===== src/rtl/alu_unit_if.sv =====
// rtl/alu_unit_if.sv - operand/result bundle between the EX-stage datapath and alu_unit
//
// Signals:
//   a, b     operands (16 bit)        master -> slave
//   alu_op   operation select (3 bit) master -> slave
//   flag_en  flag register load       master -> slave
//   result   combinational result     slave  -> master
//   zero     result == 0              slave  -> master
//   flags    registered {N, Z, C, V}  slave  -> master

interface alu_unit_if;
    logic [15:0] a;
    logic [15:0] b;
    logic [2:0]  alu_op;
    logic        flag_en;
    logic [15:0] result;
    logic        zero;
    logic [3:0]  flags;

    modport master (
        output a, b, alu_op, flag_en,
        input  result, zero, flags
    );

    modport slave (
        input  a, b, alu_op, flag_en,
        output result, zero, flags
    );
endinterface


===== src/rtl/alu_unit.sv =====
// rtl/alu_unit.sv - 16-bit EX-stage ALU with registered N/Z/C/V flag register
//
// Ports:
//   clk    in  clock, used only by the flag register
//   reset  in  asynchronous active-high reset, clears flags
//   bus    alu_unit_if.slave: a, b, alu_op, flag_en in; result, zero, flags out
//
// Opcodes: 000 ADD, 001 SUB, 010 AND, 011 OR, 100 XOR, 101 SLT, 110 SLL, 111 SRL.
// Build option: define ALU_SHIFT_EN to compile in the shifter. Without it,
// opcodes 110/111 pass operand a through with C=0, V=0.

module alu_unit (
    input  logic       clk,
    input  logic       reset,
    alu_unit_if.slave  bus
);

    localparam logic [2:0] OP_ADD = 3'b000;
    localparam logic [2:0] OP_SUB = 3'b001;
    localparam logic [2:0] OP_AND = 3'b010;
    localparam logic [2:0] OP_OR  = 3'b011;
    localparam logic [2:0] OP_XOR = 3'b100;
    localparam logic [2:0] OP_SLT = 3'b101;
    localparam logic [2:0] OP_SLL = 3'b110;
    localparam logic [2:0] OP_SRL = 3'b111;

    logic [16:0] sum_ext;
    logic [16:0] diff_ext;
    logic [15:0] res;
    logic        carry;
    logic        ovf;
    logic        res_zero;
    logic [3:0]  flags_q;

    // The 17th bit of the zero-extended sum is the carry out; for the
    // difference it wraps to 1 exactly when a < b unsigned, i.e. the borrow.
    assign sum_ext  = {1'b0, bus.a} + {1'b0, bus.b};
    assign diff_ext = {1'b0, bus.a} - {1'b0, bus.b};

`ifdef ALU_SHIFT_EN
    logic [3:0]  sh;
    logic [16:0] sll_ext;
    logic [16:0] srl_ext;

    // Widening by one bit catches the last bit shifted out: bit 16 of the
    // left shift is a[16-sh], bit 0 of the right shift is a[sh-1]. Both are
    // naturally 0 when sh == 0.
    assign sh      = bus.b[3:0];
    assign sll_ext = {1'b0, bus.a} << sh;
    assign srl_ext = {bus.a, 1'b0} >> sh;
`endif

    always_comb begin
        res   = 16'h0000;
        carry = 1'b0;
        ovf   = 1'b0;
        case (bus.alu_op)
            OP_ADD: begin
                res   = sum_ext[15:0];
                carry = sum_ext[16];
                ovf   = (bus.a[15] == bus.b[15]) && (sum_ext[15] != bus.a[15]);
            end
            OP_SUB: begin
                res   = diff_ext[15:0];
                carry = diff_ext[16];
                ovf   = (bus.a[15] != bus.b[15]) && (diff_ext[15] != bus.a[15]);
            end
            OP_AND: res = bus.a & bus.b;
            OP_OR:  res = bus.a | bus.b;
            OP_XOR: res = bus.a ^ bus.b;
            OP_SLT: res = ($signed(bus.a) < $signed(bus.b)) ? 16'h0001 : 16'h0000;
`ifdef ALU_SHIFT_EN
            OP_SLL: begin
                res   = sll_ext[15:0];
                carry = sll_ext[16];
            end
            OP_SRL: begin
                res   = srl_ext[16:1];
                carry = srl_ext[0];
            end
`else
            OP_SLL: res = bus.a;
            OP_SRL: res = bus.a;
`endif
            default: res = 16'h0000;
        endcase
    end

    assign res_zero   = (res == 16'h0000);
    assign bus.result = res;
    assign bus.zero   = res_zero;
    assign bus.flags  = flags_q;

    always_ff @(posedge clk or posedge reset) begin
        if (reset) begin
            flags_q <= 4'b0000;
        end else if (bus.flag_en) begin
            flags_q <= {res[15], res_zero, carry, ovf};
        end
    end

endmodule


===== src/flat_wrapper.sv =====
// flat-port wrapper written by rule: the top's interface ports become plain ports
module alu_unit_flat 
  (clk, reset, bus_a, bus_b, bus_alu_op, bus_flag_en, bus_result, bus_zero, bus_flags);
  alu_unit_if bus_i ();
  input  logic clk;
  input  logic reset;
  input wire logic [$bits(bus_i.a)-1:0] bus_a;
  input wire logic [$bits(bus_i.b)-1:0] bus_b;
  input wire logic [$bits(bus_i.alu_op)-1:0] bus_alu_op;
  input wire logic [$bits(bus_i.flag_en)-1:0] bus_flag_en;
  output wire logic [$bits(bus_i.result)-1:0] bus_result;
  output wire logic [$bits(bus_i.zero)-1:0] bus_zero;
  output wire logic [$bits(bus_i.flags)-1:0] bus_flags;
  assign bus_i.a = bus_a;
  assign bus_i.b = bus_b;
  assign bus_i.alu_op = bus_alu_op;
  assign bus_i.flag_en = bus_flag_en;
  assign bus_result = bus_i.result;
  assign bus_zero = bus_i.zero;
  assign bus_flags = bus_i.flags;
  alu_unit u_core (.clk(clk), .reset(reset), .bus(bus_i));
endmodule

===== config.mk =====
export PLATFORM = ihp-sg13g2
export DESIGN_NAME = alu_unit_flat
export DESIGN_NICKNAME = d
export VERILOG_FILES = /design/src/rtl/alu_unit_if.sv /design/src/rtl/alu_unit.sv /design/src/flat_wrapper.sv
export SDC_FILE = /design/constraint.sdc
export NUM_CORES = 1
export LEC_CHECK = 0
export BUFFER_PORTS_ARGS = -buffer_cell sg13g2_buf_2
export CAP_MARGIN = 20
export CORE_MARGIN = 25
export CORE_UTILIZATION = 56
export DETAILED_ROUTE_END_ITERATION = 6
export PLACE_DENSITY = 0.79
export SLEW_MARGIN = 20
export SYNTH_ARGS = -nofsm -noshare
export SYNTH_HDL_FRONTEND = slang
export SYNTH_SLANG_ARGS = --single-unit

===== constraint.sdc =====
create_clock -name clk -period 2.75 [get_ports clk]
set_input_delay 0.55 -clock clk [delete_from_list [all_inputs] [get_ports clk]]
set_output_delay 0.55 -clock clk [all_outputs]
set_load 0.1 [all_outputs]

## Word level (Yosys, flattened, before mapping)

Index checks and enable logic that the tools add are counted.

| operators by class | value |
|---|---|
| add/sub/neg operators | 2 |
| $lt $le $gt $ge | 1 |
| equal/unequal tests | 11 |
| mux-type cells | 4 |
| bitwise logic cells | 3 |
| reductions and logical operators | 5 |

Operator list:

| kind | count |
|---|---|
| $pmux W16 S7 | 1 |
| $add A16 B16 Y17 | 1 |
| $sub A16 B16 Y17 | 1 |
| $and A16 B16 Y16 | 1 |
| $logic_not A16 Y1 | 1 |
| $lt A16 B16 Y1 | 1 |
| $or A16 B16 Y16 | 1 |
| $xor A16 B16 Y16 | 1 |
| $eq A3 B3 Y1 const B | 4 |
| $eq A3 B2 Y1 const B | 2 |
| $pmux W1 S2 | 2 |
| $eq A3 B1 Y1 const B | 1 |
| $logic_not A3 Y1 | 1 |
| $ne A1 B1 Y1 | 3 |
| $logic_and A1 B1 Y1 | 2 |
| $reduce_or A2 Y1 | 1 |
| $eq A1 B1 Y1 | 1 |
| $mux W1 | 1 |

| storage, ports and cells | value |
|---|---|
| bits in registers | 4 |
| output and inout bits | 21 |
| word-level logic and storage cells | 27 |

## Longest topological paths before layout

Gate-level depths: netlist of the first run.

| depth | value |
|---|---|
| word-level depth | 4 |
| gate-level depth with buffers | 15 |
| mapped depth without buffers | 11 |

## Worst setup path before layout of the first run

OpenSTA, ideal clock, no wires.

| timing | value |
|---|---|
| path type | in2out |
| start | input port bus_b[0] |
| end | output port bus_zero |
| arrival | 3.440 ns |
| path slack | -1.240 ns |
| cell stages on the path | 11 |
| buffers on the path | 2 |
| path through | buf_8 > nor2b_2 > a221oi_1 > a221oi_1 > buf_2 > nor4_1 > or3_1 > nand4_1 > or3_1 > or4_1 > nor4_2 |

| on the way | value |
|---|---|
| elaborated cells between the ends (all ways) | 9 |

RTL lines:

| element | line | RTL |
|---|---|---|
| from (decl) | flat_wrapper.sv:8 | `input wire logic [$bits(bus_i.b)-1:0] bus_b;` |
| $add A16 B16 Y17 or $sub A16 B16 Y17 (tied branches) | alu_unit.sv:37, alu_unit.sv:38 |  |
| $pmux W16 S7 * | alu_unit.sv:57 | `case (bus.alu_op)` |
| via bus_result[5] | flat_wrapper.sv:11 | `output wire logic [$bits(bus_i.result)-1:0] bus_result;` |
| $logic_not A16 Y1 * | alu_unit.sv:89 | `assign res_zero = (res == 16'h0000);` |
| to (decl) | flat_wrapper.sv:12 | `output wire logic [$bits(bus_i.zero)-1:0] bus_zero;` |

Mark *: on every way through the listed nets, which the timed path passes. The rest lies on a longest branch.

## Final worst setup path of the first run

| timing | value |
|---|---|
| start | input port bus_a[0] |
| end | output port bus_zero |

| on the way | value |
|---|---|
| longest elaborated chain between the ends | 4 |
| elaborated cells between the ends (all ways) | 9 |

Ends and longest elaborated chain:

| element | line | RTL |
|---|---|---|
| from (decl) | flat_wrapper.sv:7 | `input wire logic [$bits(bus_i.a)-1:0] bus_a;` |
| $lt A16 B16 Y1 | alu_unit.sv:71 | `OP_SLT: res = ($signed(bus.a) < $signed(bus.b)) ? 16'h0001 : 16'h0000;` |
| $mux W1 | alu_unit.sv:71 |  |
| $pmux W16 S7 * | alu_unit.sv:57 |  |
| $logic_not A16 Y1 * | alu_unit.sv:89 |  |

Mark *: on every way between the ends. The rest lies on a longest branch, timed or not.

==> results of run 1 <==
==> synth_stat cells, types with 3 or more instances <==
library cell	instances
or3_1	6
nor4_1	10
and4_1	3
o21ai_1	100
or4_1	13
dfrbpq_1	4
xor2_1	4
buf_1	45
buf_8	3
xnor2_1	5
buf_4	5
a21o_1	15
buf_2	9
inv_1	40
nand3_1	30
a221oi_1	26
nand4_1	7
and3_1	4
nor2b_1	15
a22oi_1	19
or2_1	16
a21oi_1	49
mux2_1	8
nor2_1	77
nand2_1	73
and2_1	8
nand2b_1	31
nor3_1	30
==> cells by family (layout without fill, tap and decap cells) <==
group | count (synthesis) | after routing | synth area share, %
compound gates | 209 | 209 | 33.6
xor+xnor | 9 | 9 | 2.07
buf+inv | 105 | 363 | 13.1
flops | 4 | 4 | 3.10
mux | 8 | 8 | 2.30
simple gates | 329 | 329 | 45.8
==> worst min-delay path, cell delays in order, from the launching register on <==
cell,delay (ps)
dfrbpq_1,180
inv_1,40
o21ai_1,50
==> layer usage <==
layer   vias up  part of all wire (%)  GRT usage [%]
Metal2     2946                    36           30.8
Metal5        -                   1.8              0
Metal3      989                    37           17.3
Metal4      112                    24           4.41
Metal1     2855                     -              -
==> layout make-up <==
type	instances	area (um2)
multi-input cells	555	5430
repair buffers	318	3060
inverters	42	241
clock buffers	3	43.5
flip-flops and latches	4	196
fillers	365	1810
==> power by group <==
group	internal [uW]	switching, uW
Combinational	319	503
Sequential	85.5	1.50
Clock	39.5	14.3
Total	444	519
==> per-stage QoR <==
stage               worst slack [ps]  std cells  cell area, um2  power (uW)  utilization (%)
global route                    -569        922            8960        1000             83.2
detailed placement              -369        889            8370         805             77.7
CTS                             -295        907            8730         886             81.0
global placement                -285        889            8370         774             77.7
finish                          -481        922            8960         963             83.2
floorplan                      -1140        664            6380         526                -
==> worst max path at each step <==
stage	start	cells after the start	slack [ps]	end
after floorplan	bus_b[0]	11	-1140	bus_zero
after global placement	bus_a[0]	15	-290	bus_zero
after detailed placement	bus_b[4]	15	-370	bus_zero
after CTS	bus_b[4]	15	-300	bus_zero
after global routing	bus_b[5]	17	-570	bus_result[11]
final	bus_a[0]	15	-480	bus_zero
==> repair_timing <==
item | 4_1_cts | 5_1_grt
setup endpoints to repair | 7 | 12
pin swaps | 35 | 52
setup buffers | 23 | 26
resized for setup | 23 | 33
gates cloned | 0 | 0
==> metrics.md, run 1 <==
| Metric | Value |
|---|---|
| Post-DR vias/cell | 7.49 |
| CTS H-Tree Depth | 1 |
| Peak supply drop | 2.21 mV |
| Wire per inst | 28.6 um |
| Ys Warns | 1 |
| Initial antenna violation count | 0 |
| WHS Endpoint | u_core.bus.flags[0]$_DFFE_PP0P_ |
| Register bit count reported by yosys | 4 |
| Mapped Cells | 664 |
| Metal4 WL | 6460 um |
| Leak | 0.205 uW |
| DP HPWL | 18,200 um |
| Register-to-Register Path Depth | 2 |
| Reg clk slew, reported paths | 20 ps |
| Worst-Margin Slew | 358 ps |
| R2r startpoint | u_core.bus.flags[1]$_DFFE_PP0P_ |
| Ports | 59 |
| Max-fanout violation count | 0 |
| Dominant synthesized flop cell | dfrbpq_1 |
| Diode count | 0 |
| Failing checks | setup timing |
| CP Data Required Time | 2200 ps |
| Worst R2R End | u_core.bus.flags[1]$_DFFE_PP0P_ |
| Layout Nets | 962 |
| Die span in x | 156 um |
| # hold bufs at CTS | 0 |
| Num CTS Buffers | 3 |
| Initial Utilization | 58.7% |
| Tap cell count | 0 |
| Final hold vios | 0 |
| Minimum clock period | 3230 ps |
| CTS tree | built |
| Overflow after GRT | 0 |
| Synthesized Nets | 702 |
| Antenna Nets Post-Route | 0 |
| FF-to-FF setup slack | 2300 ps |
| Critical path launch point type | input pin |
| Crit path kind | input pin to output port |
| Die area | 24,400 um2 |
| Outcome | complete, but fails checks |
| First-pass GRT wire length | 36,300 um |
| Max reg flops | 4 |
| Syn avg cell area | 9.52 um2 |
| Metal3 wire length | 9880 um |
| Worst path top cell family by delay | simple AND/OR/NAND/NOR gates |
| Number of global-route vias before repair | 5,758 |
| Max-Cap Viols | 0 |
| Netlist cell types | 34 |
| Max stage delay on crit path | 240 ps |
| PwrDens | 107 nW/um2 |
| Final WS setup | -481 ps |
| Hold wc startpoint | u_core.bus.flags[0]$_DFFE_PP0P_ |
| Sequential area share after synthesis | 3.10% |
| RSZ-0062 raised after global routing | true |
| Commonest non-fill, non-tap cell in the layout | buf_1 |
| Maximum clock frequency | 309 MHz |
| Largest net degree at the start of global routing | 9 |
| Synth top area cells | o21ai_1, nor2_1, nand2_1, a21oi_1, a221oi_1 |
| Chip height | 156 um |
| Type of the worst min-delay path | register to register |
| CP max FO | 4 |
| Rows | 27 |
| Clk sinks | 4 |
| Mapped Area | 6320 um2 |
| Max_slew headroom | 85.7% |
| Hold_ws | 301 ps |
| Commonest non-fill, non-tap cells in the layout | buf_1, o21ai_1, buf_2 |
| Gr usage total | 12.6% |
| Drt first pass iters | 5 |
| Share of layout cells above drive strength 1 | 14.5% |
| CTS Root Cell | buf_4 |
| # port buffers | 58 |
| DRT iter0 DRCs | 1,024 |
| Via count | 6,902 |
| Synth-to-layout area growth | 41.8% |
| Max clock buf depth | 2 |
| CP endpoint kind | output port |
| Top cell type's share of synthesized area | 14.3% |
| Worst path arrival time | 2680 ps |
| WP buf/inv | 5 |
| Setup Skew | 0 ps |
| Placer Congestion | 0.593 |
| # setup viols final | 11 |
| Clock Latency Late Sink | 150 ps |
| Final Cycle Share | 117% |
| Worst path slowest cell | a22oi_1 |
| Hold Path Depth | 2 |
| Setup TNS | -1580 ps |
| Drt total wl | 26,400 um |
| CP Cell Sequence | buf_16, a21o_1, a221oi_1, buf_2, buf_2, o21ai_1, nand4_1, a22oi_1, nor4_2, or4_1, or4_1, or4_1, nor4_2, buf_2, buf_16 |
| Cell taking the most area after synthesis | o21ai_1 |
| Core area | 10,800 um2 |
| Slew Limit Fails | 0 |
| Metal2 wire length | 9560 um |
| DRC viols | 0 |
(Power assumes the default switching activity.)
==> inputs of run 2 (changes only) <==
Settings changed: GPL_TIMING_DRIVEN set to 0, SKIP_LAST_GASP set to 1.
==> run 2 against run 1 <==
Against the previous run:
- the run still ends with setup timing unresolved
- final cell count shrank 10%
- clock skew is the same
- register-to-register slack is essentially flat
- largest cell class unchanged
- total power shrank 8.2%
==> metrics.md, run 2 (same netlist as run 1, synthesis figures left out) <==
| Metric | Value |
|---|---|
| Leak | 0.218 uW |
| Wire per inst | 28.2 um |
| CP Cell Sequence | buf_16, a21o_1, buf_1, buf_1, a21oi_2, o21ai_1, nand4_1, buf_1, a221oi_1, buf_2, o21ai_1, buf_2, mux2_1, o21ai_1, a22oi_1, nor4_2, buf_8 |
| DP HPWL | 16,000 um |
| CTS tree | built |
| # port buffers | 31 |
| Max_slew headroom | 84.1% |
| Layout Nets | 870 |
| CP Data Required Time | 2200 ps |
| Sequential cell area | 196 um2 |
| Setup TNS | -1620 ps |
| Max stage delay on crit path | 230 ps |
| Non-Filler Instances | 830 |
| Multi-input logic area | 5480 um2 |
| DRT iter0 DRCs | 1,070 |
| # hold bufs at CTS | 0 |
| # setup viols final | 8 |
| Clk sinks | 4 |
| Die area | 24,400 um2 |
| RSZ-0062 raised after global routing | true |
| Worst path slowest cell | nor4_2 |
| Final WS setup | -490 ps |
| Chip height | 156 um |
| Worst path arrival time | 2690 ps |
| Max reg flops | 4 |
| Drt first pass iters | 5 |
| Final hold vios | 0 |
| Rows | 27 |
| FF-to-FF setup slack | 2300 ps |
| Commonest non-fill, non-tap cell in the layout | buf_1 |
| Gr usage total | 11.9% |
| Failing checks | setup timing |
| Number of global-route vias before repair | 5,316 |
| Die span in x | 156 um |
| Max-Cap Viols | 0 |
| Slew Limit Fails | 0 |
| Max clock buf depth | 2 |
| Diode count | 0 |
| CP endpoint kind | output port |
| Minimum clock period | 3240 ps |
| CTS Root Cell | buf_4 |
| Tap cell count | 0 |
| Reg power frac | 9.9% |
| CP max FO | 5 |
| CTS H-Tree Depth | 1 |
| Pint | 404 uW |
| Initial Utilization | 58.7% |
| Max-fanout violation count | 0 |
| Outcome | complete, but fails checks |
| Ports | 59 |
| Drt total wl | 23,400 um |
| Antenna Nets Post-Route | 0 |
| Largest net degree at the start of global routing | 9 |
| Fillers | 462 |
| Maximum clock frequency | 309 MHz |
| Core area | 10,800 um2 |
| Reg clk slew, reported paths | 30 ps |
| Final Cycle Share | 118% |
| Via count | 6,218 |
| Total net switching power | 480 uW |
| First-pass GRT wire length | 34,200 um |
| Part of the power in the clock network | 6.2% |
| Placed cell count | 738 |
| Num CTS Buffers | 3 |
| Worst-Margin Slew | 400 ps |
| Initial antenna violation count | 0 |
| Setup Skew | 0 ps |
| Share of layout cells above drive strength 1 | 16.7% |
| DRC viols | 0 |
| Post-DR vias/cell | 7.49 |
| Crit path kind | input pin to output port |
| Critical path launch point type | input pin |
| Type of the worst min-delay path | register to register |
| Placer Congestion | 0.546 |
| PwrDens | 104 nW/um2 |
| Part of the power in combinational logic | 84.0% |
| Overflow after GRT | 0 |
| Commonest non-fill, non-tap cells in the layout | buf_1, o21ai_1, nor2_1 |
| Synth-to-layout area growth | 34.1% |
| Sw Ratio | 54.3% |
| Clock Latency Late Sink | 150 ps |
| Peak supply drop | 2.04 mV |
[run 2: final cells by class]
cell class / count / area share (%)
multi-input cells: 555 / 64.6
plain buffers: 63 / 9.07
flip-flops and latches: 4 / 2.31
clock buffers: 3 / 0.514
inverters: 42 / 2.93
repair buffers: 163 / 20.6
[run 2: power by group through the flow]
| stage | Sequential [uW] | Clock (uW) | Combinational [uW] |
|---|---|---|---|
| after floorplan | 105 | 0 | 421 |
| after global placement | 87.5 | 0 | 546 |
| after detailed placement | 87.7 | 0 | 575 |
| after CTS | 87.1 | 54.8 | 665 |
| after global routing | 87.8 | 60.2 | 781 |
| final | 87.2 | 54.6 | 742 |
[run 2: layer usage]
| layer | routed length [um] | global-route usage, % | up-vias |
|---|---|---|---|
| Metal5 | 224 | 0 | - |
| Metal4 | 4680 | 1.60 | 39 |
| Metal1 | - | - | 2671 |
| Metal2 | 8850 | 29.4 | 2715 |
| Metal3 | 9680 | 17.9 | 793 |
[run 2: repair_timing]
item | in CTS | in global routing
pin swaps | 49 | 37
gates resized for setup | 93 | 32
setup buffers | 79 | 29
setup endpoints to repair | 14 | 14
[run 2: through the flow]
stage	hold slack [ps]	worst slack [ps]	utilization, %	area [um2]	power (uW)
floorplan	550	-1140	-	6380	526
global placement	278	-534	61.8	6660	633
detailed placement	307	-746	64.7	6970	662
CTS	316	-331	75.6	8140	807
global route	330	-592	78.7	8480	929
finish	316	-490	78.7	8480	884
[run 2: worst paths after layout]
check / to / cells after the start / start
worst max-delay path: bus_zero / 17 / bus_a[0]
worst min-delay path: u_core.bus.flags[0]$_DFFE_PP0P_ / 2 / u_core.bus.flags[0]$_DFFE_PP0P_
worst max register to register: u_core.bus.flags[0]$_DFFE_PP0P_ / 2 / u_core.bus.flags[0]$_DFFE_PP0P_
worst min register to register: u_core.bus.flags[0]$_DFFE_PP0P_ / 2 / u_core.bus.flags[0]$_DFFE_PP0P_
max in group asynchronous: u_core.bus.flags[1]$_DFFE_PP0P_ / 2 / reset
min in group asynchronous: u_core.bus.flags[3]$_DFFE_PP0P_ / 2 / reset
[run 2: critical path, delay by kind of cell]
kind | cells | cell delay (ps)
AOI/OAI and AO/OA | 7 | 820
and+or+nand+nor | 2 | 440
muxes | 1 | 130
buffers and inverters | 7 | 740
==> inputs of run 3 (changes only) <==
Settings changed: BUFFER_PORTS_ARGS -buffer_cell sg13g2_buf_2 to -buffer_cell sg13g2_buf_4, GPL_TIMING_DRIVEN 0 to 1.
==> run 3 against run 2 <==
Against the previous run:
- the flow still finishes with violations (setup timing)
- routed wire length is 5.4% lower
- total power is 1.0% higher
- global-route usage is 0.54 points lower
- first-iteration DRC count is 25% lower
- via count is 0.43% higher
- sequential power hardly changed
- clock skew stayed put
- core utilization is 2.2 points higher
- largest power group unchanged
==> metrics.md, run 3 (same netlist as run 1, synthesis figures left out) <==
| Metric | Value |
|---|---|
| Outcome | complete, but fails checks |
| Failing checks | setup timing |
| Final Cycle Share | 114% |
| Worst path slowest cell | a221oi_1 |
| CTS tree | built |
| Part of the power in the clock network | 6.2% |
| Reg clk slew, reported paths | 30 ps |
| Drt first pass iters | 5 |
| CP max FO | 3 |
| Max reg flops | 4 |
| PwrDens | 102 nW/um2 |
| Chip height | 156 um |
| First-pass GRT wire length | 32,900 um |
| Crit path kind | input pin to output port |
| Clock Latency Late Sink | 150 ps |
| Critical path launch point type | input pin |
| Metal2 wire length | 9090 um |
| Max-fanout violation count | 0 |
| Reg power frac | 9.8% |
| RSZ-0062 raised after global routing | true |
| Wire per inst | 24.6 um |
| Final hold vios | 0 |
| Max_slew headroom | 86.5% |
| Diode count | 0 |
| Ports | 59 |
| Type of the worst min-delay path | register to register |
| # setup viols final | 4 |
| Placer Congestion | 0.564 |
| Leak | 0.194 uW |
| DRC viols | 0 |
| Sw Ratio | 53.4% |
| Rows | 27 |
| Layout Nets | 940 |
| Pint | 416 uW |
| Max clock buf depth | 2 |
| Fillers | 502 |
| DP HPWL | 17,500 um |
| Commonest non-fill, non-tap cell in the layout | buf_1 |
| Initial antenna violation count | 0 |
| Synth-to-layout area growth | 37.9% |
| Via count | 6,245 |
| Antenna Nets Post-Route | 0 |
| Share of layout cells above drive strength 1 | 12.3% |
| Tap cell count | 0 |
| Post-DR vias/cell | 6.94 |
| CTS Root Cell | buf_4 |
| Metal3 wire length | 9050 um |
| Part of the power in combinational logic | 84.1% |
| Most common cell on crit path | a221oi_1 |
| Overall Power | 893 uW |
| Metal4 WL | 3750 um |
| Non-Filler Instances | 900 |
| Slew Limit Fails | 0 |
| CP Cell Sequence | buf_4, and3_1, a221oi_1, buf_2, buf_1, o21ai_1, nand4_1, a221oi_1, o21ai_1, a21o_1, a221oi_1, a22oi_1, nor4_2, buf_8 |
| DRT iter0 DRCs | 802 |
| Gr usage total | 11.3% |
| Drt total wl | 22,200 um |
| # port buffers | 58 |
| Maximum clock frequency | 320 MHz |
| Setup Skew | 0 ps |
| Worst-Margin Slew | 338 ps |
| Max stage delay on crit path | 250 ps |
| CTS H-Tree Depth | 1 |
| Placed cell count | 877 |
| Final WS setup | -377 ps |
| Register-to-Register Path Depth | 2 |
| Minimum clock period | 3130 ps |
| Total net switching power | 477 uW |
| Initial Utilization | 58.7% |
| Worst path arrival time | 2580 ps |
| Die span in x | 156 um |
| Core area | 10,800 um2 |
| Largest net degree at the start of global routing | 9 |
| Overflow after GRT | 0 |
| Die area | 24,400 um2 |
| CP endpoint kind | output port |
| Peak supply drop | 1.74 mV |
| Clk sinks | 4 |
| Commonest non-fill, non-tap cells in the layout | buf_1, o21ai_1, nor2_1 |
| Number of global-route vias before repair | 5,372 |
| Max-Cap Viols | 0 |
| Hold Path Depth | 2 |
| CP Data Required Time | 2200 ps |
| Num CTS Buffers | 3 |
[run 3: what timing repair did]
action / in CTS / in global routing
setup buffers: 12 / 16
pin swaps: 26 / 34
resized for setup: 15 / 23
hold buffers: 0 / 0
setup endpoints to repair: 5 / 10
[run 3: through the flow]
stage	cell area, um2	util (%)	setup TNS [ps]	setup WS (ps)	hold slack, ps
final	8720	80.9	-923	-377	299
after CTS	8490	78.8	-581	-288	300
after global placement	8220	76.3	-598	-312	285
after global routing	8720	80.9	-1460	-445	323
after floorplan	6380	-	-2530	-1140	550
after detailed placement	8220	76.3	-892	-375	291
[run 3: layer usage]
metal   track usage [%]  part of all wire, %  up-vias
Metal4             1.19                   17       44
Metal3             16.9                   41      679
Metal1                -                    -     2808
Metal2             28.6                   41     2714
Metal5            0.118                  1.2        -
[run 3: worst paths after layout]
check / startpoint / endpoint / slack (ps)
setup / recovery: bus_a[1] / bus_zero / -380
hold / removal: u_core.bus.flags[0]$_DFFE_PP0P_ / u_core.bus.flags[0]$_DFFE_PP0P_ / 300
setup reg to reg: u_core.bus.flags[1]$_DFFE_PP0P_ / u_core.bus.flags[1]$_DFFE_PP0P_ / 2290
hold reg to reg: u_core.bus.flags[0]$_DFFE_PP0P_ / u_core.bus.flags[0]$_DFFE_PP0P_ / 300
max in group asynchronous: reset / u_core.bus.flags[1]$_DFFE_PP0P_ / 2040
min in group asynchronous: reset / u_core.bus.flags[3]$_DFFE_PP0P_ / 690
[run 3: layout make-up]
type / count / area, um2 / share of cell area [%]
multi-input cells: 555 / 5410 / 62.1
repair buffers: 296 / 2830 / 32.5
inverters: 42 / 236 / 2.70
flip-flops and latches: 4 / 196 / 2.25
clock buffers: 3 / 43.5 / 0.499
[run 3: power groups by stage]
stage | Clock [uW] | Sequential (uW) | Combinational (uW)
2_1_floorplan | 0 | 105 | 421
3_3_place_gp | 0 | 87.8 | 644
3_5_place_dp | 0 | 88.0 | 665
4_1_cts | 56.2 | 87.4 | 693
5_1_grt | 58.2 | 88.0 | 797
6_report | 55.0 | 87.3 | 751
[run 3: worst max-delay path, delay by kind of cell]
| family | cells | cell delay [ps] |
|---|---|---|
| AO/OA/AOI/OAI | 7 | 1040 |
| AND/OR/NAND/NOR | 3 | 560 |
| buffers and inverters | 4 | 420 |
